The PDK used here is ASAP7 with modified .lib files: the timing, capacitance and power values were changed, while the .lef, .gds and wire RC files are unchanged. All results below are for the modified .lib, and differ from what the original PDK gives.

<file path="config.mk">
export PLATFORM = asap7
export DESIGN_NAME = shift_accumulator_flat
export DESIGN_NICKNAME = d
export VERILOG_FILES = /design/src/rtl/shift_accumulator_pkg.sv /design/src/rtl/shift_accumulator_if.sv /design/src/rtl/shift_accumulator_core.sv /design/src/rtl/shift_accumulator.sv /design/src/flat_wrapper.sv
export SDC_FILE = /design/constraint.sdc
export NUM_CORES = 1
export LEC_CHECK = 0
export BUFFER_PORTS_ARGS = -buffer_cell BUFx4_ASAP7_75t_R
export CAP_MARGIN = 30
export CORE_ASPECT_RATIO = 0.8
export CORE_MARGIN = 2.5
export CORE_UTILIZATION = 40
export CORNER = TC
export CTS_BUF_LIST = BUFx2_ASAP7_75t_R BUFx4_ASAP7_75t_R BUFx8_ASAP7_75t_R
export CTS_CLUSTER_SIZE = 24
export DETAILED_ROUTE_END_ITERATION = 7
export PLACE_DENSITY = 0.69
export SYNTH_ARGS = -nofsm -noshare
export SYNTH_HDL_FRONTEND = slang
export SYNTH_SLANG_ARGS = --single-unit
export TC_NLDM_LIB_FILES = /design/modified/asap7sc7p5t_AO_RVT_TT_nldm_211120.lib /design/modified/asap7sc7p5t_INVBUF_RVT_TT_nldm_220122.lib /design/modified/asap7sc7p5t_OA_RVT_TT_nldm_211120.lib /design/modified/asap7sc7p5t_SIMPLE_RVT_TT_nldm_211120.lib /design/modified/asap7sc7p5t_SEQ_RVT_TT_nldm_220123.lib
</file>
<file path="constraint.sdc">
# times in ps, capacitances in fF
create_clock -name clk -period 649 [get_ports clk]
set_input_delay 32.45 -clock clk [delete_from_list [all_inputs] [get_ports clk]]
set_output_delay 32.45 -clock clk [all_outputs]
set_load 2 [all_outputs]
</file>
<file path="src/rtl/shift_accumulator_pkg.sv">
// Shared constants, state encoding and helpers for the bit-serial shift accumulator.
package acc_pkg;

   // Width of the incoming two's-complement partial sum from global_io.
   localparam int DIN_W    = 27;
   // Maximum number of bit-plane beats in one dot product.
   localparam int MAX_BITS = 24;
   // Accumulator / result width: wide enough that MAX_BITS doublings of a DIN_W value cannot overflow.
   localparam int ACC_W    = DIN_W + MAX_BITS;
   // Beat counter width; must be able to hold the value MAX_BITS.
   localparam int CNT_W    = 5;

   // Control states of the accumulator.
   typedef enum logic [1:0] {
      IDLE = 2'd0,
      ACC  = 2'd1,
      DONE = 2'd2
   } state_e;

   // Sign-extend a partial sum to the accumulator width.
   function automatic logic [ACC_W-1:0] sext_ps(input logic [DIN_W-1:0] ps);
      return {{(ACC_W-DIN_W){ps[DIN_W-1]}}, ps};
   endfunction

   // Two's-complement negation at accumulator width (modulo 2^ACC_W).
   function automatic logic [ACC_W-1:0] neg_acc(input logic [ACC_W-1:0] v);
      return (~v) + {{(ACC_W-1){1'b0}}, 1'b1};
   endfunction

   // Beat index of the last plane the accumulator will take without in_last.
   function automatic logic [CNT_W-1:0] last_beat_idx();
      return CNT_W'(MAX_BITS - 1);
   endfunction

endpackage

</file>
<file path="src/rtl/shift_accumulator_if.sv">
// Streaming bus between global_io (partial-sum producer), the shift
// accumulator, and the result consumer.
interface shift_accumulator_if
   import acc_pkg::*;
();

   // Partial-sum stream in.
   logic             in_valid;
   logic             in_ready;
   logic             in_last;
   logic [DIN_W-1:0] partial_sum;

   // Result stream out.
   logic             out_valid;
   logic             out_ready;
   logic [ACC_W-1:0] nout;

   // Environment side: drives the partial-sum stream and the result ready.
   modport master (
      output in_valid,
      output in_last,
      output partial_sum,
      output out_ready,
      input  in_ready,
      input  out_valid,
      input  nout
   );

   // Accumulator side.
   modport slave (
      input  in_valid,
      input  in_last,
      input  partial_sum,
      input  out_ready,
      output in_ready,
      output out_valid,
      output nout
   );

endinterface

</file>
<file path="src/rtl/shift_accumulator_core.sv">
// Combinational shift-and-add step: acc_next = (acc << 1) +/- sext(partial_sum).
// Kept on its own so a faster adder architecture can be dropped in later.
module shift_add_core
   import acc_pkg::*;
(
   input  logic [ACC_W-1:0] acc_i,
   input  logic [DIN_W-1:0] ps_i,
   input  logic             negate_i,
   output logic [ACC_W-1:0] acc_next_o
);

   logic [ACC_W-1:0] ps_ext_s;
   logic [ACC_W-1:0] term_s;

   // Select the signed term and add it to the doubled accumulator (wraps modulo 2^ACC_W).
   always_comb begin
      ps_ext_s = sext_ps(ps_i);
      if (negate_i) begin
         term_s = neg_acc(ps_ext_s);
      end else begin
         term_s = ps_ext_s;
      end
      acc_next_o = {acc_i[ACC_W-2:0], 1'b0} + term_s;
   end

endmodule

</file>
<file path="src/rtl/shift_accumulator.sv">
// Bit-serial shift accumulator: folds MSB-first bit-plane partial sums into a
// dot-product result and hands it off under a valid/ready handshake.
module shift_accumulator
   import acc_pkg::*;
(
   input  logic                    clk,
   input  logic                    rst,
   input  logic                    st,
   input  logic                    act_signed,
   shift_accumulator_if.slave      bus,
   output logic [CNT_W-1:0]        bit_cnt,
   output logic                    err_overlen
);

   state_e            state_q, state_d;
   logic [ACC_W-1:0]  acc_q, acc_d;
   logic [ACC_W-1:0]  nout_q, nout_d;
   logic [CNT_W-1:0]  bit_cnt_q, bit_cnt_d;
   logic              sign_q, sign_d;
   logic              err_q, err_d;
   logic              out_valid_q, out_valid_d;
   logic              in_ready_q, in_ready_d;

   logic              beat_s;
   logic              negate_s;
   logic              final_beat_s;
   logic [ACC_W-1:0]  acc_next_s;

   // The first (MSB) plane of a signed activation carries negative weight.
   assign negate_s = sign_q && (bit_cnt_q == {CNT_W{1'b0}});

   shift_add_core u_core (
      .acc_i      (acc_q),
      .ps_i       (bus.partial_sum),
      .negate_i   (negate_s),
      .acc_next_o (acc_next_s)
   );

   // in_ready is a register that mirrors the ACC state, so acceptance never
   // depends combinationally on in_valid.
   assign beat_s       = bus.in_valid && in_ready_q;
   assign final_beat_s = bus.in_last || (bit_cnt_q == last_beat_idx());

   // Next-state and datapath update; st overrides everything except rst.
   always_comb begin
      state_d     = state_q;
      acc_d       = acc_q;
      nout_d      = nout_q;
      bit_cnt_d   = bit_cnt_q;
      sign_d      = sign_q;
      err_d       = err_q;
      out_valid_d = out_valid_q;
      in_ready_d  = in_ready_q;

      if (st) begin
         // Abort/restart: any in-flight run or pending result is discarded.
         state_d     = ACC;
         acc_d       = {ACC_W{1'b0}};
         bit_cnt_d   = {CNT_W{1'b0}};
         sign_d      = act_signed;
         err_d       = 1'b0;
         out_valid_d = 1'b0;
         in_ready_d  = 1'b1;
      end else begin
         case (state_q)
            IDLE: begin
               // Beats and in_last are ignored until a start pulse.
               state_d = IDLE;
            end
            ACC: begin
               if (beat_s) begin
                  acc_d     = acc_next_s;
                  bit_cnt_d = bit_cnt_q + {{(CNT_W-1){1'b0}}, 1'b1};
                  if (final_beat_s) begin
                     state_d     = DONE;
                     nout_d      = acc_next_s;
                     out_valid_d = 1'b1;
                     in_ready_d  = 1'b0;
                     if (!bus.in_last) begin
                        err_d = 1'b1;
                     end else begin
                        err_d = err_q;
                     end
                  end else begin
                     state_d = ACC;
                  end
               end else begin
                  state_d = ACC;
               end
            end
            DONE: begin
               if (bus.out_ready) begin
                  state_d     = IDLE;
                  out_valid_d = 1'b0;
               end else begin
                  state_d = DONE;
               end
            end
            default: begin
               state_d     = IDLE;
               out_valid_d = 1'b0;
               in_ready_d  = 1'b0;
            end
         endcase
      end
   end

   // State and datapath registers with synchronous active-high reset.
   always_ff @(posedge clk) begin
      if (rst) begin
         state_q     <= IDLE;
         acc_q       <= {ACC_W{1'b0}};
         nout_q      <= {ACC_W{1'b0}};
         bit_cnt_q   <= {CNT_W{1'b0}};
         sign_q      <= 1'b0;
         err_q       <= 1'b0;
         out_valid_q <= 1'b0;
         in_ready_q  <= 1'b0;
      end else begin
         state_q     <= state_d;
         acc_q       <= acc_d;
         nout_q      <= nout_d;
         bit_cnt_q   <= bit_cnt_d;
         sign_q      <= sign_d;
         err_q       <= err_d;
         out_valid_q <= out_valid_d;
         in_ready_q  <= in_ready_d;
      end
   end

   assign bus.in_ready  = in_ready_q;
   assign bus.out_valid = out_valid_q;
   assign bus.nout      = nout_q;
   assign bit_cnt       = bit_cnt_q;
   assign err_overlen   = err_q;

endmodule

</file>
<file path="src/flat_wrapper.sv">
// flat-port wrapper written by rule: the top's interface ports become plain ports
module shift_accumulator_flat import acc_pkg::*;
  (clk, rst, st, act_signed, bit_cnt, err_overlen, bus_in_valid, bus_in_last, bus_partial_sum, bus_out_ready, bus_in_ready, bus_out_valid, bus_nout);
  shift_accumulator_if bus_i ();
  input  logic clk;
  input  logic rst;
  input  logic st;
  input  logic act_signed;
  output logic [CNT_W-1:0] bit_cnt;
  output logic err_overlen;
  input wire logic [$bits(bus_i.in_valid)-1:0] bus_in_valid;
  input wire logic [$bits(bus_i.in_last)-1:0] bus_in_last;
  input wire logic [$bits(bus_i.partial_sum)-1:0] bus_partial_sum;
  input wire logic [$bits(bus_i.out_ready)-1:0] bus_out_ready;
  output wire logic [$bits(bus_i.in_ready)-1:0] bus_in_ready;
  output wire logic [$bits(bus_i.out_valid)-1:0] bus_out_valid;
  output wire logic [$bits(bus_i.nout)-1:0] bus_nout;
  assign bus_i.in_valid = bus_in_valid;
  assign bus_i.in_last = bus_in_last;
  assign bus_i.partial_sum = bus_partial_sum;
  assign bus_i.out_ready = bus_out_ready;
  assign bus_in_ready = bus_i.in_ready;
  assign bus_out_valid = bus_i.out_valid;
  assign bus_nout = bus_i.nout;
  shift_accumulator u_core (.clk(clk), .rst(rst), .st(st), .act_signed(act_signed), .bus(bus_i), .bit_cnt(bit_cnt), .err_overlen(err_overlen));
endmodule
</file>
<file path="asap7_excerpts/config.mk">
# Excerpt of asap7/config.mk
# A value set with ?= is a default, which the design's own settings replace.
export DONT_USE_CELLS          = *x1p*_ASAP7* *xp*_ASAP7*
export DONT_USE_CELLS          += SDF* ICG*
export IO_PLACER_H             ?= M4
export IO_PLACER_V             ?= M5
export MIN_ROUTING_LAYER       ?= M2
export MIN_CLK_ROUTING_LAYER   ?= M4
export MAX_ROUTING_LAYER       ?= M7
</file>
<file path="asap7_excerpts/tech.lef">
# Excerpt of asap7/lef/asap7_tech_1x_201209.lef
LAYER M1
  TYPE ROUTING ;
  DIRECTION VERTICAL ;
  PITCH 0.036 ;
  WIDTH 0.018 ;
END M1
LAYER M2
  TYPE ROUTING ;
  DIRECTION HORIZONTAL ;
  WIDTH 0.018 ;
  PITCH 0.045 0.036 ;
END M2
LAYER M3
  TYPE ROUTING ;
  DIRECTION VERTICAL ;
  PITCH 0.036 ;
  WIDTH 0.018 ;
END M3
LAYER M4
  TYPE ROUTING ;
  DIRECTION HORIZONTAL ;
  PITCH 0.048 ;
  WIDTH 0.024 ;
END M4
LAYER M5
  TYPE ROUTING ;
  DIRECTION VERTICAL ;
  PITCH 0.048 ;
  WIDTH 0.024 ;
END M5
LAYER M6
  TYPE ROUTING ;
  DIRECTION HORIZONTAL ;
  PITCH 0.064 ;
  WIDTH 0.032 ;
END M6
LAYER M7
  TYPE ROUTING ;
  DIRECTION VERTICAL ;
  PITCH 0.064 ;
  WIDTH 0.032 ;
  TYPE ROUTING ;
  DIRECTION VERTICAL ;
END M7
# Excerpt of asap7/lef/asap7sc7p5t_28_R_1x_220121a.lef
SITE asap7sc7p5t
  CLASS CORE ;
  SIZE 0.054 BY 0.270 ;
END asap7sc7p5t
</file>
<file path="asap7_excerpts/setRC.tcl">
# Excerpt of asap7/setRC.tcl
# Resistance in kohm and capacitance in fF, per um of wire. Final timing uses extracted values instead.
set_layer_rc -layer M2 -resistance 4.62311E-02 -capacitance 1.84542E-01
set_layer_rc -layer M3 -resistance 3.63251E-02 -capacitance 1.53955E-01
set_layer_rc -layer M4 -resistance 2.03083E-02 -capacitance 1.89434E-01
set_layer_rc -layer M5 -resistance 1.93005E-02 -capacitance 1.71593E-01
set_layer_rc -layer M6 -resistance 1.18619E-02 -capacitance 1.76146E-01
set_layer_rc -layer M7 -resistance 1.25311E-02 -capacitance 1.47030E-01
set_wire_rc -signal -resistance 3.23151E-02 -capacitance 1.73323E-01
set_wire_rc -clock -resistance 5.13971E-02 -capacitance 1.44549E-01
</file>
<file path="asap7_excerpts/modified/cells.lib">
/* Modified .lib (not the original ASAP7 values) */
/* Excerpt of the modified library that the flow read. Cells: for some kinds of gate, the type with
   the most total area after synthesis (run 1). Some cells of the worst setup path after synthesis
   (run 1) are included. Delay tables are given for some arcs of that path, cut to the rows and
   columns near its slews and loads. Where several tables fit an arc's edges, the slowest sets its
   delay; tables that set no delay on this path are left out. The other tables are samples, cut to
   their first index points. All files have the units and conditions of the first. Other cells,
   attributes and tables are omitted. */
/* /design/modified/asap7sc7p5t_AO_RVT_TT_nldm_211120.lib (modified) */
library (asap7sc7p5t_AO_RVT_TT_nldm_211120) {
  delay_model : table_lookup;
  capacitive_load_unit (1,ff);
  leakage_power_unit : "1pW";
  time_unit : "1ps";
  voltage_unit : "1V";
  nom_voltage : 0.7;
  lu_table_template (delay_template_7x7_x1) {
    variable_1 : input_net_transition;
    variable_2 : total_output_net_capacitance;
  }
  cell (AO21x1_ASAP7_75t_R) {
    area : 0.08748;
    leakage_power () {
      value : 331.239;
    }
    pin (Y) {
      direction : output;
      function : "(A1 * A2) + (B)";
      max_capacitance : 46.08;
      timing () {
        related_pin : "B";
        timing_sense : positive_unate;
        timing_type : combinational;
        when : "(!A1 * A2)";
        cell_fall (delay_template_7x7_x1) {
          index_1 ("5, 10");
          index_2 ("0.72, 1.44");
          values ( \
            "23.5153, 26.9632", \
            "24.926, 28.3742" \
          );
        }
      }
    }
    pin (A1) {
      direction : input;
      capacitance : 0.389217;
    }
    pin (A2) {
      direction : input;
      capacitance : 0.399014;
    }
    pin (B) {
      direction : input;
      capacitance : 0.399516;
    }
  }
}
/* /design/modified/asap7sc7p5t_INVBUF_RVT_TT_nldm_220122.lib (modified) */
library (asap7sc7p5t_INVBUF_RVT_TT_nldm_211120) {
  lu_table_template (delay_template_7x7_x1) {
    variable_1 : input_net_transition;
    variable_2 : total_output_net_capacitance;
  }
  power_lut_template (power_template_7x7_x1) {
    variable_1 : input_transition_time;
    variable_2 : total_output_net_capacitance;
  }
  cell (BUFx2_ASAP7_75t_R) {
    area : 0.0729;
    leakage_power () {
      value : 264.666;
    }
    pin (Y) {
      direction : output;
      function : "A";
      max_capacitance : 92.16;
      timing () {
        related_pin : "A";
        timing_sense : positive_unate;
        timing_type : combinational;
        cell_rise (delay_template_7x7_x1) {
          index_1 ("10, 20, 40");
          index_2 ("2.88, 5.76");
          values ( \
            "21.1121, 26.9619", \
            "24.2392, 29.9583", \
            "29.488, 35.2668" \
          );
        }
      }
      internal_power () {
        related_pin : "A";
        rise_power (power_template_7x7_x1) {
          index_1 ("5, 10, 20");
          index_2 ("1.44, 2.88, 5.76");
          values ( \
            "0.198124, 0.207599, 0.216154", \
            "0.193969, 0.202657, 0.212346", \
            "0.18532, 0.190866, 0.197087" \
          );
        }
      }
    }
    pin (A) {
      direction : input;
      capacitance : 0.357967;
    }
  }
  cell (INVx1_ASAP7_75t_R) {
    area : 0.04374;
    leakage_power () {
      value : 63.9485;
    }
    pin (Y) {
      direction : output;
      function : "!A";
      max_capacitance : 46.08;
      timing () {
        related_pin : "A";
        timing_sense : negative_unate;
        timing_type : combinational;
        cell_rise (delay_template_7x7_x1) {
          index_1 ("5, 10, 20");
          index_2 ("0.72, 1.44, 2.88");
          values ( \
            "5.66386, 8.06982, 12.7719", \
            "7.13348, 9.52504, 14.1966", \
            "9.50642, 12.5203, 17.355" \
          );
        }
      }
    }
    pin (A) {
      direction : input;
      capacitance : 0.545537;
    }
  }
}
/* /design/modified/asap7sc7p5t_OA_RVT_TT_nldm_211120.lib (modified) */
library (asap7sc7p5t_OA_RVT_TT_nldm_211120) {
  lu_table_template (delay_template_7x7_x1) {
    variable_1 : input_net_transition;
    variable_2 : total_output_net_capacitance;
  }
  cell (OA211x2_ASAP7_75t_R) {
    area : 0.11664;
    leakage_power () {
      value : 394.531;
    }
    pin (Y) {
      direction : output;
      function : "(A1 * B * C) + (A2 * B * C)";
      max_capacitance : 92.16;
    }
    pin (A1) {
      direction : input;
      capacitance : 0.366069;
    }
    pin (A2) {
      direction : input;
      capacitance : 0.387681;
    }
    pin (B) {
      direction : input;
      capacitance : 0.295359;
    }
    pin (C) {
      direction : input;
      capacitance : 0.303341;
    }
  }
  cell (OA22x2_ASAP7_75t_R) {
    area : 0.1458;
    pin (Y) {
      direction : output;
      function : "(A1 * B1) + (A1 * B2) + (A2 * B1) + (A2 * B2)";
      max_capacitance : 92.16;
      timing () {
        related_pin : "B1";
        timing_sense : positive_unate;
        timing_type : combinational;
        when : "(A1 * !A2 * !B2)";
        cell_fall (delay_template_7x7_x1) {
          index_1 ("10, 20, 40");
          index_2 ("1.44, 2.88");
          values ( \
            "25.7524, 29.2152", \
            "28.1933, 31.6508", \
            "32.8789, 36.3521" \
          );
        }
      }
    }
    pin (A1) {
      direction : input;
      capacitance : 0.410426;
    }
    pin (A2) {
      direction : input;
      capacitance : 0.439397;
    }
    pin (B1) {
      direction : input;
      capacitance : 0.375114;
    }
    pin (B2) {
      direction : input;
      capacitance : 0.415994;
    }
  }
}
/* /design/modified/asap7sc7p5t_SIMPLE_RVT_TT_nldm_211120.lib (modified) */
library (asap7sc7p5t_SIMPLE_RVT_TT_nldm_211120) {
  lu_table_template (delay_template_7x7_x1) {
    variable_1 : input_net_transition;
    variable_2 : total_output_net_capacitance;
  }
  power_lut_template (power_template_7x7_x1) {
    variable_1 : input_transition_time;
    variable_2 : total_output_net_capacitance;
  }
  cell (AND2x2_ASAP7_75t_R) {
    area : 0.08748;
    leakage_power () {
      value : 395.435;
    }
    pin (Y) {
      direction : output;
      function : "(A * B)";
      max_capacitance : 92.16;
      timing () {
        related_pin : "A";
        timing_sense : positive_unate;
        timing_type : combinational;
        cell_rise (delay_template_7x7_x1) {
          index_1 ("5, 10, 20");
          index_2 ("1.44, 2.88, 5.76");
          values ( \
            "12.3616, 14.6411, 18.6014", \
            "13.1322, 15.4048, 19.3804", \
            "14.6008, 16.8694, 20.8349" \
          );
        }
      }
    }
    pin (A) {
      direction : input;
      capacitance : 0.43016;
    }
    pin (B) {
      direction : input;
      capacitance : 0.468427;
    }
  }
  cell (MAJx2_ASAP7_75t_R) {
    area : 0.13122;
    leakage_power () {
      value : 316.592;
    }
    pin (Y) {
      direction : output;
      function : "(A * B) + (A * C) + (B * C)";
      max_capacitance : 92.16;
      timing () {
        related_pin : "A";
        timing_sense : positive_unate;
        timing_type : combinational;
        cell_rise (delay_template_7x7_x1) {
          index_1 ("5, 10");
          index_2 ("1.44, 2.88");
          values ( \
            "13.7381, 16.1759", \
            "14.6733, 17.1062" \
          );
        }
      }
    }
    pin (A) {
      direction : input;
      capacitance : 0.543832;
    }
    pin (B) {
      direction : input;
      capacitance : 1.02622;
    }
    pin (C) {
      direction : input;
      capacitance : 0.872699;
    }
  }
  cell (NAND2x1_ASAP7_75t_R) {
    area : 0.08748;
    leakage_power () {
      value : 177.909;
    }
    pin (Y) {
      direction : output;
      function : "(!A) + (!B)";
      max_capacitance : 46.08;
      timing () {
        related_pin : "A";
        timing_sense : negative_unate;
        timing_type : combinational;
        cell_fall (delay_template_7x7_x1) {
          index_1 ("20, 40");
          index_2 ("1.44, 2.88");
          values ( \
            "8.67299, 11.6079", \
            "10.764, 14.1947" \
          );
        }
      }
    }
    pin (A) {
      direction : input;
      capacitance : 0.861459;
    }
    pin (B) {
      direction : input;
      capacitance : 0.861588;
    }
  }
  cell (NOR2x1_ASAP7_75t_R) {
    area : 0.08748;
    leakage_power () {
      value : 105.04;
    }
    pin (Y) {
      direction : output;
      function : "(!A * !B)";
      max_capacitance : 46.08;
      timing () {
        related_pin : "A";
        timing_sense : negative_unate;
        timing_type : combinational;
        cell_rise (delay_template_7x7_x1) {
          index_1 ("5, 10, 20");
          index_2 ("0.72, 1.44, 2.88");
          values ( \
            "8.73638, 11.3774, 16.5801", \
            "10.1517, 12.8136, 18.0434", \
            "12.3989, 15.3609, 20.6188" \
          );
        }
      }
    }
    pin (A) {
      direction : input;
      capacitance : 0.901224;
    }
    pin (B) {
      direction : input;
      capacitance : 0.915462;
    }
  }
  cell (OR2x2_ASAP7_75t_R) {
    area : 0.08748;
    leakage_power () {
      value : 394.989;
    }
    pin (Y) {
      direction : output;
      function : "(A) + (B)";
      max_capacitance : 92.16;
    }
    pin (A) {
      direction : input;
      capacitance : 0.374971;
    }
    pin (B) {
      direction : input;
      capacitance : 0.385365;
    }
  }
  cell (OR4x1_ASAP7_75t_R) {
    area : 0.10206;
    pin (Y) {
      direction : output;
      function : "(A) + (B) + (C) + (D)";
      max_capacitance : 46.08;
      timing () {
        related_pin : "D";
        timing_sense : positive_unate;
        timing_type : combinational;
        cell_fall (delay_template_7x7_x1) {
          index_1 ("5, 10, 20, 40");
          index_2 ("0.72, 1.44, 2.88");
          values ( \
            "28.6057, 31.7809, 36.9281", \
            "29.394, 32.5594, 37.7057", \
            "30.8482, 34.0299, 39.1757", \
            "33.5097, 36.6822, 41.8019" \
          );
        }
      }
    }
    pin (A) {
      direction : input;
      capacitance : 0.441169;
    }
    pin (B) {
      direction : input;
      capacitance : 0.408373;
    }
    pin (C) {
      direction : input;
      capacitance : 0.405355;
    }
    pin (D) {
      direction : input;
      capacitance : 0.419752;
    }
  }
  cell (XNOR2x1_ASAP7_75t_R) {
    area : 0.17496;
    pin (Y) {
      direction : output;
      function : "(A * B) + (!A * !B)";
      max_capacitance : 46.08;
      timing () {
        related_pin : "B";
        timing_sense : positive_unate;
        timing_type : combinational;
        when : "A";
        cell_fall (delay_template_7x7_x1) {
          index_1 ("5, 10, 20");
          index_2 ("0.72, 1.44, 2.88");
          values ( \
            "11.278, 12.8703, 15.7627", \
            "12.4645, 14.0379, 16.9361", \
            "14.7524, 16.3284, 19.2188" \
          );
        }
      }
    }
    pin (A) {
      direction : input;
      capacitance : 1.18526;
    }
    pin (B) {
      direction : input;
      capacitance : 1.18275;
    }
  }
  cell (XNOR2x2_ASAP7_75t_R) {
    area : 0.16038;
    leakage_power () {
      value : 397.382;
    }
    pin (Y) {
      direction : output;
      function : "(A * B) + (!A * !B)";
      max_capacitance : 92.16;
      internal_power () {
        related_pin : "B";
        when : "!A";
        rise_power (power_template_7x7_x1) {
          index_1 ("5, 10, 20");
          index_2 ("1.44, 2.88, 5.76");
          values ( \
            "0.352578, 0.358221, 0.363766", \
            "0.349727, 0.355136, 0.360479", \
            "0.345529, 0.350939, 0.356585" \
          );
        }
      }
    }
    pin (A) {
      direction : input;
      capacitance : 0.758671;
    }
    pin (B) {
      direction : input;
      capacitance : 0.733471;
    }
  }
}
/* /design/modified/asap7sc7p5t_SEQ_RVT_TT_nldm_220123.lib (modified) */
library (asap7sc7p5t_SEQ_RVT_TT_nldm_220123) {
  lu_table_template (delay_template_7x7) {
    variable_1 : input_net_transition;
    variable_2 : total_output_net_capacitance;
  }
  power_lut_template (passive_power_template_7x1) {
    variable_1 : input_transition_time;
  }
  cell (DFFHQNx1_ASAP7_75t_R) {
    area : 0.2916;
    leakage_power () {
      value : 443.392;
    }
    pin (QN) {
      direction : output;
      function : "IQN";
      max_capacitance : 46.08;
      timing () {
        related_pin : "CLK";
        timing_sense : non_unate;
        timing_type : rising_edge;
        cell_rise (delay_template_7x7) {
          index_1 ("5, 10");
          index_2 ("0.72, 1.44");
          values ( \
            "47.3545, 52.2761", \
            "49.0974, 54.0246" \
          );
        }
      }
    }
    pin (CLK) {
      direction : input;
      capacitance : 0.455747;
      internal_power () {
        when : "(!D * !QN)";
        fall_power (passive_power_template_7x1) {
          index_1 ("5, 10");
          values ( \
            "0.619744, 0.616037" \
          );
        }
      }
    }
    pin (D) {
      direction : input;
      capacitance : 0.536469;
    }
    ff (IQN,IQNN) {
      clocked_on : "CLK";
      next_state : "!D";
    }
  }
}
</file>
Results with the modified .lib:
The excerpt's cells in the synthesized netlist (run 1)
Cells by type: DFFHQNx1 (number 112, area 32.659 sq um); XNOR2x2 (number 86, area 13.793 sq um); BUFx2 (number 170, area 12.393 sq um); OA211x2 (number 82, area 9.564 sq um); NAND2x1 (number 80, area 6.998 sq um); AO21x1 (number 78, area 6.823 sq um); OR2x2 (number 69, area 6.036 sq um); INVx1 (number 128, area 5.599 sq um); OR4x1 (number 46, area 4.695 sq um); AND2x2 (number 52, area 4.549 sq um); NOR2x1 (number 43, area 3.762 sq um); MAJx2 (number 14, area 1.837 sq um); XNOR2x1 (number 4, area 0.700 sq um); OA22x2 (number 2, area 0.292 sq um); other types (29) (number 436, area 51.453 sq um); all cells (number 1402, area 161.153 sq um).

Slew, load and delay along the worst setup path after synthesis (run 1)
OpenSTA, ideal clock, no wires.

Path type: flip-flop to flip-flop. Clock arrival at the launching flip-flop: 0.0 ps.

Arc by arc: DFFHQNx1 (pins CLK to QN, transitions rise to rise, input transition 0.0 ps, fanout 1, output load 0.36 fF, cell delay 43.1 ps, arrival at the output 43.1 ps); BUFx2 (pins A to Y, transitions rise to rise, input transition 14.6 ps, fanout 8, output load 5.01 fF, cell delay 26.8 ps, arrival at the output 70.0 ps); NAND2x1 (pins A to Y, transitions rise to fall, input transition 24.5 ps, fanout 7, output load 2.60 fF, cell delay 11.6 ps, arrival at the output 81.6 ps); OR4x1 (pins D to Y, transitions fall to fall, input transition 14.3 ps, fanout 5, output load 1.90 fF, cell delay 34.8 ps, arrival at the output 116.4 ps); BUFx2 (pins A to Y, transitions fall to fall, input transition 17.4 ps, fanout 10, output load 4.78 fF, cell delay 27.9 ps, arrival at the output 144.3 ps); OA21x2 (pins B to Y, transitions fall to fall, input transition 19.5 ps, fanout 1, output load 0.42 fF, cell delay 18.8 ps, arrival at the output 163.1 ps); OR4x1 (pins D to Y, transitions fall to fall, input transition 7.5 ps, fanout 4, output load 1.97 fF, cell delay 34.1 ps, arrival at the output 197.2 ps); OR3x1 (pins A to Y, transitions fall to fall, input transition 17.7 ps, fanout 5, output load 2.38 fF, cell delay 28.4 ps, arrival at the output 225.6 ps); OR3x1 (pins C to Y, transitions fall to fall, input transition 17.9 ps, fanout 4, output load 2.83 fF, cell delay 31.2 ps, arrival at the output 256.8 ps); OR3x1 (pins C to Y, transitions fall to fall, input transition 20.1 ps, fanout 2, output load 0.78 fF, cell delay 24.6 ps, arrival at the output 281.4 ps); AO21x1 (pins B to Y, transitions fall to fall, input transition 9.7 ps, fanout 1, output load 0.29 fF, cell delay 22.8 ps, arrival at the output 304.2 ps); OA211x2 (pins B to Y, transitions fall to fall, input transition 8.1 ps, fanout 3, output load 1.55 fF, cell delay 34.3 ps, arrival at the output 338.5 ps); OA22x2 (pins B1 to Y, transitions fall to fall, input transition 15.0 ps, fanout 1, output load 1.18 fF, cell delay 26.4 ps, arrival at the output 364.8 ps); XNOR2x1 (pins B to Y, transitions fall to fall, input transition 10.5 ps, fanout 2, output load 0.83 fF, cell delay 12.8 ps, arrival at the output 377.7 ps); OA211x2 (pins A2 to Y, transitions fall to fall, input transition 8.0 ps, fanout 1, output load 0.81 fF, cell delay 28.8 ps, arrival at the output 406.4 ps); BUFx6f (pins A to Y, transitions fall to fall, input transition 12.6 ps, fanout 1, output load 0.53 fF, cell delay 16.0 ps, arrival at the output 422.4 ps).

Data arrival time: 422.4 ps. Data required time: 644.2 ps. Slack: 221.8 ps.

Results with the modified .lib:
==> impl_metrics.env, run 1 <==
export IMPL_dieHeight_um=23.0
export IMPL_clock_sinks=112
export IMPL_drtPass1Iterations=4
export IMPL_cpMaxStageDelayCell="OR4x1"
export IMPL_grt_pass1_vias=10547
export IMPL_vdd_ir_drop_worst_uv=1560
export IMPL_post_dp_cell_area_um2=160
export IMPL_cts_inserted_buffers=9
export IMPL_start_kind="flop"
export IMPL_wl_um=3950
export IMPL_dieArea_um2=630
export IMPL_hold_class="input pin to flop"
export IMPL_area_growth_pct=0.805
export IMPL_wire_per_inst_um=2.72
export IMPL_maxCapViolations=0
export IMPL_drv_slew=0
export IMPL_avgSynthCellArea_um2=0.115
export IMPL_drc_errors=0
export IMPL_post_cts_resized=0
export IMPL_gp_congestion=0.597
export IMPL_yosysSeqAreaShare=0.203
export IMPL_final_nets=1357
export IMPL_stdcell_area_um2=162
export IMPL_globalRouteTotalUtil=0.0727
export IMPL_worst_ep_required_time_ps=688
export IMPL_grt_pass1_wl_um=5910
export IMPL_status="finished, final reports clean"
export IMPL_setup_tns_ps=0
export IMPL_crit_family="compound AO/OA/AOI/OAI gates"
export IMPL_grt_max_degree=73
export IMPL_dp_slack_ps=128
export IMPL_relSlewSlack=0.255
export IMPL_path_buf_inv=1
export IMPL_cts_max_level=3
export IMPL_p_total_mw=0.493
export IMPL_layout_min_cycle_time_ps=525
export IMPL_r2r_end="u_core.bus.nout[40]"
export IMPL_worstSetupEndpoint="u_core.bus.nout[40]"
export IMPL_io_buffers=92
export IMPL_rsz0062_at_grt="false"
export IMPL_path_max_fanout=32
export IMPL_drive_gt1_frac=0.402
export IMPL_syn_num_nets=1437
export IMPL_synth_ff_type="DFFHQNx1"
export IMPL_async_flop_share=0
export IMPL_yosys_cell_types_count=43
export IMPL_cpPeakStageDelay_ps=88
export IMPL_fmax_mhz=1910
export IMPL_cp_depth=12
export IMPL_cp_arrival_ps=564
export IMPL_startpoint="u_core.bit_cnt[4]"
export IMPL_setup_viol=0
export IMPL_num_fill_cells=1983
export IMPL_postCtsSetupBuffers=0
export IMPL_p_leak_nw=349
export IMPL_ios=93
export IMPL_coreArea_um2=392
export IMPL_rows=65
export IMPL_clockRootBuffer="BUFx8"
export IMPL_r2r_slack_ps=124
export IMPL_ys_ff_latch=112
export IMPL_dpl_hpwl_um=3040
export IMPL_end_kind="flop"
export IMPL_cts_clk_slew_worst_paths_ps=19
export IMPL_setup_ws_ps=124
export IMPL_ys_warnings_count=1
export IMPL_insertedDiodeCount=0
export IMPL_die_w_um=27.4
export IMPL_ff2ff_path_depth=12
export IMPL_powerDensity_nw_per_um2=3040
export IMPL_vias=12349
export IMPL_cts_hold_buf=0
export IMPL_drtIter0Drc=323
export IMPL_cts_tree="done"
export IMPL_synth_cell_area_um2=161
export IMPL_path_class="flop to flop"
export IMPL_max_slew_worst_pin_slew_ps=238
export IMPL_finalHoldViolations=0
export IMPL_via_per_inst=8.49
export IMPL_grt_overflow_total=0
export IMPL_start_util=0.411
export IMPL_period_share=0.809
export IMPL_clock_skew_ps=4.08
export IMPL_postRouteAntennaNets=0
export IMPL_whs_ps=5.99
export IMPL_rr_startpoint="u_core.bit_cnt[4]"
export IMPL_clock_path_buffers=2
export IMPL_crit_chain="INVx1 -> OR4x1 -> AO32x1 -> OAI22x1 -> AO221x1 -> OA33x2 -> AND3x1 -> OA211x2 -> OA21x2 -> OA21x2 -> XNOR2x2 -> OAI22x1"
export IMPL_clock_latency_ps=54
export IMPL_synthCells=1402
[flip-flops by register name, indices dropped and copies added (netlist names)]
register,count
u_core.bus.nout,51
u_core.err_overlen,1
u_core.bus.in_ready,1
u_core.sign_q,1
u_core.acc_q,50
u_core.bus.out_valid,1
u_core.state_q,2
u_core.bit_cnt,5
[worst register-to-register path: stages (launching register included)]
cell	delay, ps
DFFHQNx1	84
INVx1	36
OR4x1	88
AO32x1	72
OAI22x1	14
AO221x1	41
OA33x2	30
AND3x1	22
OA211x2	32
OA21x2	32
OA21x2	27
XNOR2x2	22
OAI22x1	12
[cell usage in the layout (no fill, tap or decap), types with 9 or more instances in the layout]
master    count
INVx1       128
DFFHQNx1    112
BUFx4        92
XNOR2x2      86
OA211x2      82
NAND2x1      80
AO21x1       78
OR2x2        69
OA21x2       68
OR3x1        67
AND2x2       52
AND3x1       48
OR4x1        46
NOR2x1       43
AOI21x1      42
AND4x1       39
OR5x1        25
XOR2x2       18
AND5x1       17
AO32x1       16
OA31x2       15
MAJx2        14
OAI21x1      10
BUFx8         9
[report_power, final]
group | switching [mW] | total (mW) | internal [mW]
Sequential | 0.00339 | 0.228 | 0.225
Combinational | 0.0760 | 0.143 | 0.0666
Clock | 0.0660 | 0.122 | 0.0564
[synthesized netlist by cell type, types with 2 or more instances]
cell type	instances	area, um2
MAJx2	14	1.84
AOI22x1	4	0.583
OAI21x1	10	1.17
AO31x2	2	0.467
AND3x1	48	4.20
XNOR2x2	86	13.8
AOI211x1	5	0.875
NOR3x1	5	0.802
DFFHQNx1	112	32.7
BUFx6f	13	1.90
OR5x1	25	2.92
AND5x1	17	1.98
AO211x2	7	1.63
AND2x2	52	4.55
OA222x2	3	0.525
XOR2x2	18	2.89
OA21x2	68	6.94
AO221x1	2	0.292
OA22x2	2	0.292
AOI21x1	42	4.90
OR2x2	69	6.04
AO22x1	6	0.787
OA211x2	82	9.56
NAND2x1	80	7.00
OAI22x1	6	0.875
NOR2x1	43	3.76
AO32x1	16	1.87
BUFx2	170	12.4
OR4x1	46	4.69
AND4x1	39	3.98
OA31x2	15	3.28
AO21x1	78	6.82
OR3x1	67	5.86
INVx1	128	5.60
NAND3x1	7	1.12
BUFx3	5	0.437
XNOR2x1	4	0.700
[metal layers]
metal | part of all wire | wire length, um | track usage
M5 | 0.024 | 94 | 0.0154
M3 | 0.43 | 1710 | 0.128
M4 | 0.14 | 546 | 0.0309
M6 | 0 | 0 | 0
M2 | 0.41 | 1610 | 0.181
M7 | 0 | 0 | 0
[per-stage QoR]
stage,util,instances
6_report,0.414,1455
3_3_place_gp,0.408,1440
3_5_place_dp,0.408,1440
4_1_cts,0.413,1454
2_1_floorplan,-,1402
5_1_grt,0.414,1455
[cell families after synthesis]
kind of cell | Yosys count | synth area share
and+or+nand+nor | 500 | 0.293
AOI/OAI and AO/OA | 351 | 0.257
buffers and inverters | 316 | 0.126
DFF | 112 | 0.203
xor gates and xnor gates | 108 | 0.108
adders and majority gates | 15 | 0.0127
[worst min-delay path by stage]
stage | end | slack [ps] | startpoint | cells past startpoint
2_1_floorplan | u_core.state_q[1] | 42 | bus_out_ready | 2
3_3_place_gp | u_core.bus.nout[46] | 52 | u_core.bus.nout[46] | 1
3_5_place_dp | u_core.bus.nout[50] | 51 | u_core.bus.nout[50] | 1
4_1_cts | u_core.state_q[1] | 2 | bus_out_ready | 3
5_1_grt | u_core.state_q[1] | 2 | bus_out_ready | 3
6_report | u_core.state_q[1] | 6 | bus_out_ready | 3
[area by class of cell]
class,count,area (um2),area share
multi-input combinational,974,108,0.666
sequential,112,32.7,0.201
timing repair buffer,97,10.3,0.0634
inverter,128,5.60,0.0345
tap,130,3.79,0.0233
clock buffer,9,1.57,0.00969
clock inverter,5,0.365,0.00224
Power figures use the tool's default switching activity.
==> inputs of run 2 (changes only) <==
==> constraint.sdc (replaced) <==
# times in ps, capacitances in fF
create_clock -name clk -period 540 [get_ports clk]
set_input_delay 27 -clock clk [delete_from_list [all_inputs] [get_ports clk]]
set_output_delay 27 -clock clk [all_outputs]
set_load 2 [all_outputs]
Results with the modified .lib:
==> run 2 against run 1 <==
Net effect:
- die area unchanged
- count of clock-buffer cells in the layout unchanged
- sequential share of layout area decreased by 0.16 points
- combinational power increased by 22%
- sequential power increased by 20%
- maximum frequency increased by 8.9%
- clock power increased by 28%
- hold slack improved by 1.6 ps
- first-iteration DRC count increased by 4.3%
- global-route usage about the same
- utilization increased by 0.32 points
- critical endpoint is now u_core.bus.nout[36]
==> impl_metrics.env, run 2 (same netlist as run 1, synthesis figures left out) <==
export IMPL_clock_skew_ps=3.98
export IMPL_crit_chain="INVx1 -> AND4x1 -> XNOR2x2 -> OR2x2 -> XNOR2x2 -> OR4x1 -> OR4x1 -> NOR2x1 -> OR3x1 -> AO21x1 -> XNOR2x2 -> AOI21x1"
export IMPL_p_int_mw=0.421
export IMPL_final_common_cell="INVx1"
export IMPL_cp_arrival_ps=520
export IMPL_rsz0062_at_grt="false"
export IMPL_post_cts_resized=0
export IMPL_ff2ff_path_depth=12
export IMPL_maxCapViolations=0
export IMPL_drc_errors=0
export IMPL_via_per_inst=8.56
export IMPL_cpPeakStageDelay_ps=73
export IMPL_ios=93
export IMPL_start_util=0.411
export IMPL_final_nets=1365
export IMPL_startpoint="u_core.sign_q"
export IMPL_drv_slew=0
export IMPL_worst_ep_required_time_ps=578
export IMPL_drtIter0Drc=337
export IMPL_fin_cells=1465
export IMPL_setup_viol=0
export IMPL_clock_latency_ps=55
export IMPL_rows=65
export IMPL_path_max_fanout=29
export IMPL_cts_max_level=3
export IMPL_setup_ws_ps=57.8
export IMPL_dieArea_um2=630
export IMPL_p_total_mw=0.604
export IMPL_insertedDiodeCount=0
export IMPL_die_w_um=27.4
export IMPL_start_kind="flop"
export IMPL_end_kind="flop"
export IMPL_powerDensity_nw_per_um2=3690
export IMPL_num_fill_cells=1886
export IMPL_coreArea_um2=392
export IMPL_crit_family="simple AND/OR/NAND/NOR gates"
export IMPL_cp_depth=12
export IMPL_dieHeight_um=23.0
export IMPL_p_seq_frac=0.453
export IMPL_period_share=0.893
export IMPL_cpMaxStageDelayCell="DFFHQNx1"
export IMPL_grt_pass1_wl_um=5940
export IMPL_dp_slack_ps=68.2
export IMPL_max_slew_worst_pin_slew_ps=238
export IMPL_rr_startpoint="u_core.sign_q"
export IMPL_cts_inserted_buffers=9
export IMPL_power_switching_mw=0.183
export IMPL_p_clk_frac=0.259
export IMPL_io_buffers=92
export IMPL_path_class="flop to flop"
export IMPL_fmax_mhz=2070
export IMPL_comb_power_share=0.289
export IMPL_status="finished, final reports clean"
export IMPL_dp_cells=1446
export IMPL_vias=12547
export IMPL_wire_per_inst_um=2.71
export IMPL_whs_ps=7.62
export IMPL_gp_congestion=0.601
export IMPL_relSlewSlack=0.256
export IMPL_cts_clk_slew_worst_paths_ps=20
export IMPL_postRouteAntennaNets=0
export IMPL_grt_overflow_total=0
export IMPL_grt_max_degree=74
export IMPL_area_growth_pct=1.59
export IMPL_largest_register_ffs=51
export IMPL_clock_sinks=112
export IMPL_grt_pass1_vias=10560
export IMPL_dpl_hpwl_um=3090
export IMPL_path_buf_inv=1
export IMPL_swShare=0.302
export IMPL_clockRootBuffer="BUFx8"
export IMPL_layout_min_cycle_time_ps=482
export IMPL_cts_tree="done"
export IMPL_cpMostUsedCell="XNOR2x2"
export IMPL_clock_path_buffers=2
export IMPL_finalHoldViolations=0
export IMPL_worstSetupEndpoint="u_core.bus.nout[36]"
export IMPL_globalRouteTotalUtil=0.0728
export IMPL_hold_class="input pin to flop"
export IMPL_layout_common_cells="INVx1, DFFHQNx1, BUFx4"
export IMPL_wl_um=3970
export IMPL_drtPass1Iterations=4
export IMPL_r2r_slack_ps=58
export IMPL_vdd_ir_drop_worst_uv=1390
export IMPL_r2r_end="u_core.bus.nout[36]"
export IMPL_drive_gt1_frac=0.407
export IMPL_p_leak_nw=353
export IMPL_setup_tns_ps=0
run 2: metal layers:
layer / wire, um / track usage / up-vias
M7: 0 / 0 / -
M6: 0 / 0 / 0
M5: 66 / 0.0111 / 2
M4: 531 / 0.0306 / 93
M3: 1720 / 0.129 / 949
M2: 1650 / 0.184 / 6790
M1: - / - / 4713
run 2: cell type report:
type	count	area (um2)	area share
clock inverters	7	0.612	0.00374
multi-input cells	974	108	0.661
repair buffers	105	11.3	0.0691
clock buffers	9	1.57	0.00962
well taps	130	3.79	0.0232
flip-flops and latches	112	32.7	0.199
inverters	128	5.60	0.0342
run 2: what timing repair did:
item	4_1_cts	5_1_grt
hold buffers	1	1
setup buffers	0	0
endpoints found under the hold margin	1	1
run 2: through the flow:
step                utilization  cell area (um2)
floorplan                     -              161
global placement          0.411              161
detailed placement        0.411              161
CTS                       0.416              163
global route              0.417              164
finish                    0.417              164
run 2: how the worst min path moves through the flow:
| stage | from | endpoint | slack (ps) | depth (start not counted) |
|---|---|---|---|---|
| final | st | u_core.state_q[0] | 8 | 2 |
| after CTS | bus_in_last | u_core.err_overlen | 0.04 | 3 |
| after floorplan | bus_out_ready | u_core.state_q[1] | 36 | 2 |
| after global placement | u_core.bus.nout[50] | u_core.bus.nout[50] | 50 | 1 |
| after detailed placement | u_core.bus.nout[50] | u_core.bus.nout[50] | 50 | 1 |
| after global routing | st | u_core.state_q[0] | 4 | 2 |
run 2: power by group through the flow:
stage          Clock, mW  Sequential, mW  Combinational [mW]
2_1_floorplan          0           0.282               0.150
3_3_place_gp           0           0.284               0.171
5_1_grt            0.165           0.274               0.183
6_report           0.156           0.274               0.175
4_1_cts            0.158           0.274               0.173
3_5_place_dp           0           0.284               0.172
==> inputs of run 3 (changes only) <==
--- a/config.mk
+++ b/config.mk
@@ -6,7 +6,6 @@
 export NUM_CORES = 1
 export LEC_CHECK = 0
 export BUFFER_PORTS_ARGS = -buffer_cell BUFx4_ASAP7_75t_R
-export CAP_MARGIN = 30
 export CORE_ASPECT_RATIO = 0.8
 export CORE_MARGIN = 2.5
 export CORE_UTILIZATION = 40
@@ -14,7 +13,7 @@
 export CTS_BUF_LIST = BUFx2_ASAP7_75t_R BUFx4_ASAP7_75t_R BUFx8_ASAP7_75t_R
 export CTS_CLUSTER_SIZE = 24
 export DETAILED_ROUTE_END_ITERATION = 7
-export PLACE_DENSITY = 0.69
+export PLACE_DENSITY = 0.68
 export SYNTH_ARGS = -nofsm -noshare
 export SYNTH_HDL_FRONTEND = slang
 export SYNTH_SLANG_ARGS = --single-unit
Results with the modified .lib:
==> run 3 against run 2 <==
Net effect:
- wire length rose by 0.55%
- power decreased by 0.63%
- clock skew hardly changed
- cell area about the same
- global-route usage is essentially flat
- first-iteration DRC count is 0.59% higher
- sequential share of layout area about the same
- maximum frequency rose by 0.78%
- setup slack better by 3.7 ps
- hold slack improved by 2.3 ps
- critical path depth stayed put
- critical path type unchanged
- largest cell class unchanged
==> impl_metrics.env, run 3 (same netlist as run 1, synthesis figures left out) <==
export IMPL_clock_latency_ps=54
export IMPL_via_per_inst=8.55
export IMPL_rsz0062_at_grt="false"
export IMPL_grt_pass1_wl_um=5960
export IMPL_grt_pass1_vias=10633
export IMPL_dp_slack_ps=72.5
export IMPL_drive_gt1_frac=0.407
export IMPL_worst_ep_required_time_ps=587
export IMPL_rows=65
export IMPL_start_util=0.411
export IMPL_ff2ff_path_depth=12
export IMPL_path_class="flop to flop"
export IMPL_r2r_end="u_core.acc_q[49]"
export IMPL_cts_inserted_buffers=9
export IMPL_r2r_slack_ps=62
export IMPL_setup_tns_ps=0
export IMPL_dieArea_um2=630
export IMPL_io_buffers=92
export IMPL_maxCapViolations=0
export IMPL_fmax_mhz=2090
export IMPL_final_nets=1367
export IMPL_grt_overflow_total=0
export IMPL_setup_ws_ps=61.5
export IMPL_largest_register_ffs=51
export IMPL_dieHeight_um=23.0
export IMPL_clockRootBuffer="BUFx8"
export IMPL_layout_min_cycle_time_ps=478
export IMPL_drtIter0Drc=339
export IMPL_status="finished, final reports clean"
export IMPL_post_cts_resized=0
export IMPL_postRouteAntennaNets=0
export IMPL_vdd_ir_drop_worst_uv=1410
export IMPL_setup_viol=0
export IMPL_cp_arrival_ps=526
export IMPL_p_total_mw=0.601
export IMPL_ios=93
export IMPL_path_max_fanout=22
export IMPL_clock_sinks=112
export IMPL_rr_startpoint="u_core.sign_q"
export IMPL_startpoint="u_core.sign_q"
export IMPL_die_w_um=27.4
export IMPL_max_slew_worst_pin_slew_ps=236
export IMPL_layout_common_cells="INVx1, DFFHQNx1, BUFx4"
export IMPL_finalHoldViolations=0
export IMPL_cts_clk_slew_worst_paths_ps=19
export IMPL_start_kind="flop"
export IMPL_clock_skew_ps=3.96
export IMPL_dpl_hpwl_um=3090
export IMPL_relSlewSlack=0.262
export IMPL_p_leak_nw=353
export IMPL_grt_max_degree=74
export IMPL_gp_congestion=0.586
export IMPL_cts_max_level=3
export IMPL_insertedDiodeCount=0
export IMPL_globalRouteTotalUtil=0.0729
export IMPL_m3WireLength_um=1710
export IMPL_drtPass1Iterations=4
export IMPL_hold_class="input pin to flop"
export IMPL_area_growth_pct=1.61
export IMPL_wire_per_inst_um=2.72
export IMPL_coreArea_um2=392
export IMPL_drc_errors=0
export IMPL_powerDensity_nw_per_um2=3670
export IMPL_period_share=0.886
export IMPL_vias=12547
export IMPL_clock_path_buffers=2
export IMPL_cts_tree="done"
export IMPL_whs_ps=9.93
export IMPL_wl_m4_um=516
export IMPL_wl_m2_um=1650
export IMPL_worstSetupEndpoint="u_core.acc_q[49]"
export IMPL_final_common_cell="INVx1"
export IMPL_end_kind="flop"
export IMPL_wl_um=3990
export IMPL_drv_slew=0
[run 3: cell count changes in the layout (fill, tap and decap cells not counted)]
cell	before	now
INVx1	128	129
BUFx6f	10	13
BUFx16f	1	0
INVx3	0	2
INVx5	2	1
INVx4	4	2
[run 3: layer usage]
layer / part of all wire / vias to the layer above / track usage
M3: 0.43 / 854 / 0.126
M4: 0.13 / 86 / 0.0309
M5: 0.025 / 5 / 0.0165
M2: 0.41 / 6887 / 0.183
M1: - / 4715 / -
M7: 0 / - / 0
M6: 0.0018 / 0 / 0
[run 3: worst min path at each step]
stage / start / to / cells after the start / slack [ps]
2_1_floorplan: bus_out_ready / u_core.state_q[1] / 2 / 36
3_3_place_gp: u_core.bus.nout[50] / u_core.bus.nout[50] / 1 / 51
3_5_place_dp: u_core.bus.nout[50] / u_core.bus.nout[50] / 1 / 51
6_report: st / u_core.state_q[0] / 2 / 10
4_1_cts: bus_in_last / u_core.err_overlen / 3 / 0.7
5_1_grt: st / u_core.state_q[0] / 2 / 5
[run 3: layout make-up]
cell class	count	area [um2]
clock buffer	9	1.57
tap	130	3.79
inverter	128	5.60
timing repair buffer	107	11.4
sequential	112	32.7
multi-input combinational	974	108
fill	1937	229
clock inverter	7	0.525
[run 3: stage by stage]
step,area (um2),util,instances
2_1_floorplan,161,-,1402
3_3_place_gp,162,0.412,1449
3_5_place_dp,162,0.412,1449
4_1_cts,164,0.417,1466
5_1_grt,164,0.417,1467
6_report,164,0.417,1467
[run 3: repair_timing]
action / CTS / global route
setup endpoints to repair: 0 / 0
hold buffers: 1 / 1
setup buffers: 0 / 0
hold endpoints to repair: 1 / 1
[run 3: power breakdown]
part / total (mW) / switching [mW] / internal [mW]
Clock: 0.152 / 0.0827 / 0.0690
Combinational: 0.175 / 0.0924 / 0.0825
Sequential: 0.274 / 0.00408 / 0.270
[run 3: critical path, cell delays in order, from the launching register on]
cell and delay [ps]:
DFFHQNx1 73, INVx1 35, AND4x1 41, OA211x2 54, OR4x1 32, OR3x1 33
OR4x1 43, OAI21x1 15, OA211x2 25, AO21x1 32, AO31x2 30, XNOR2x2 24
OA211x2 28
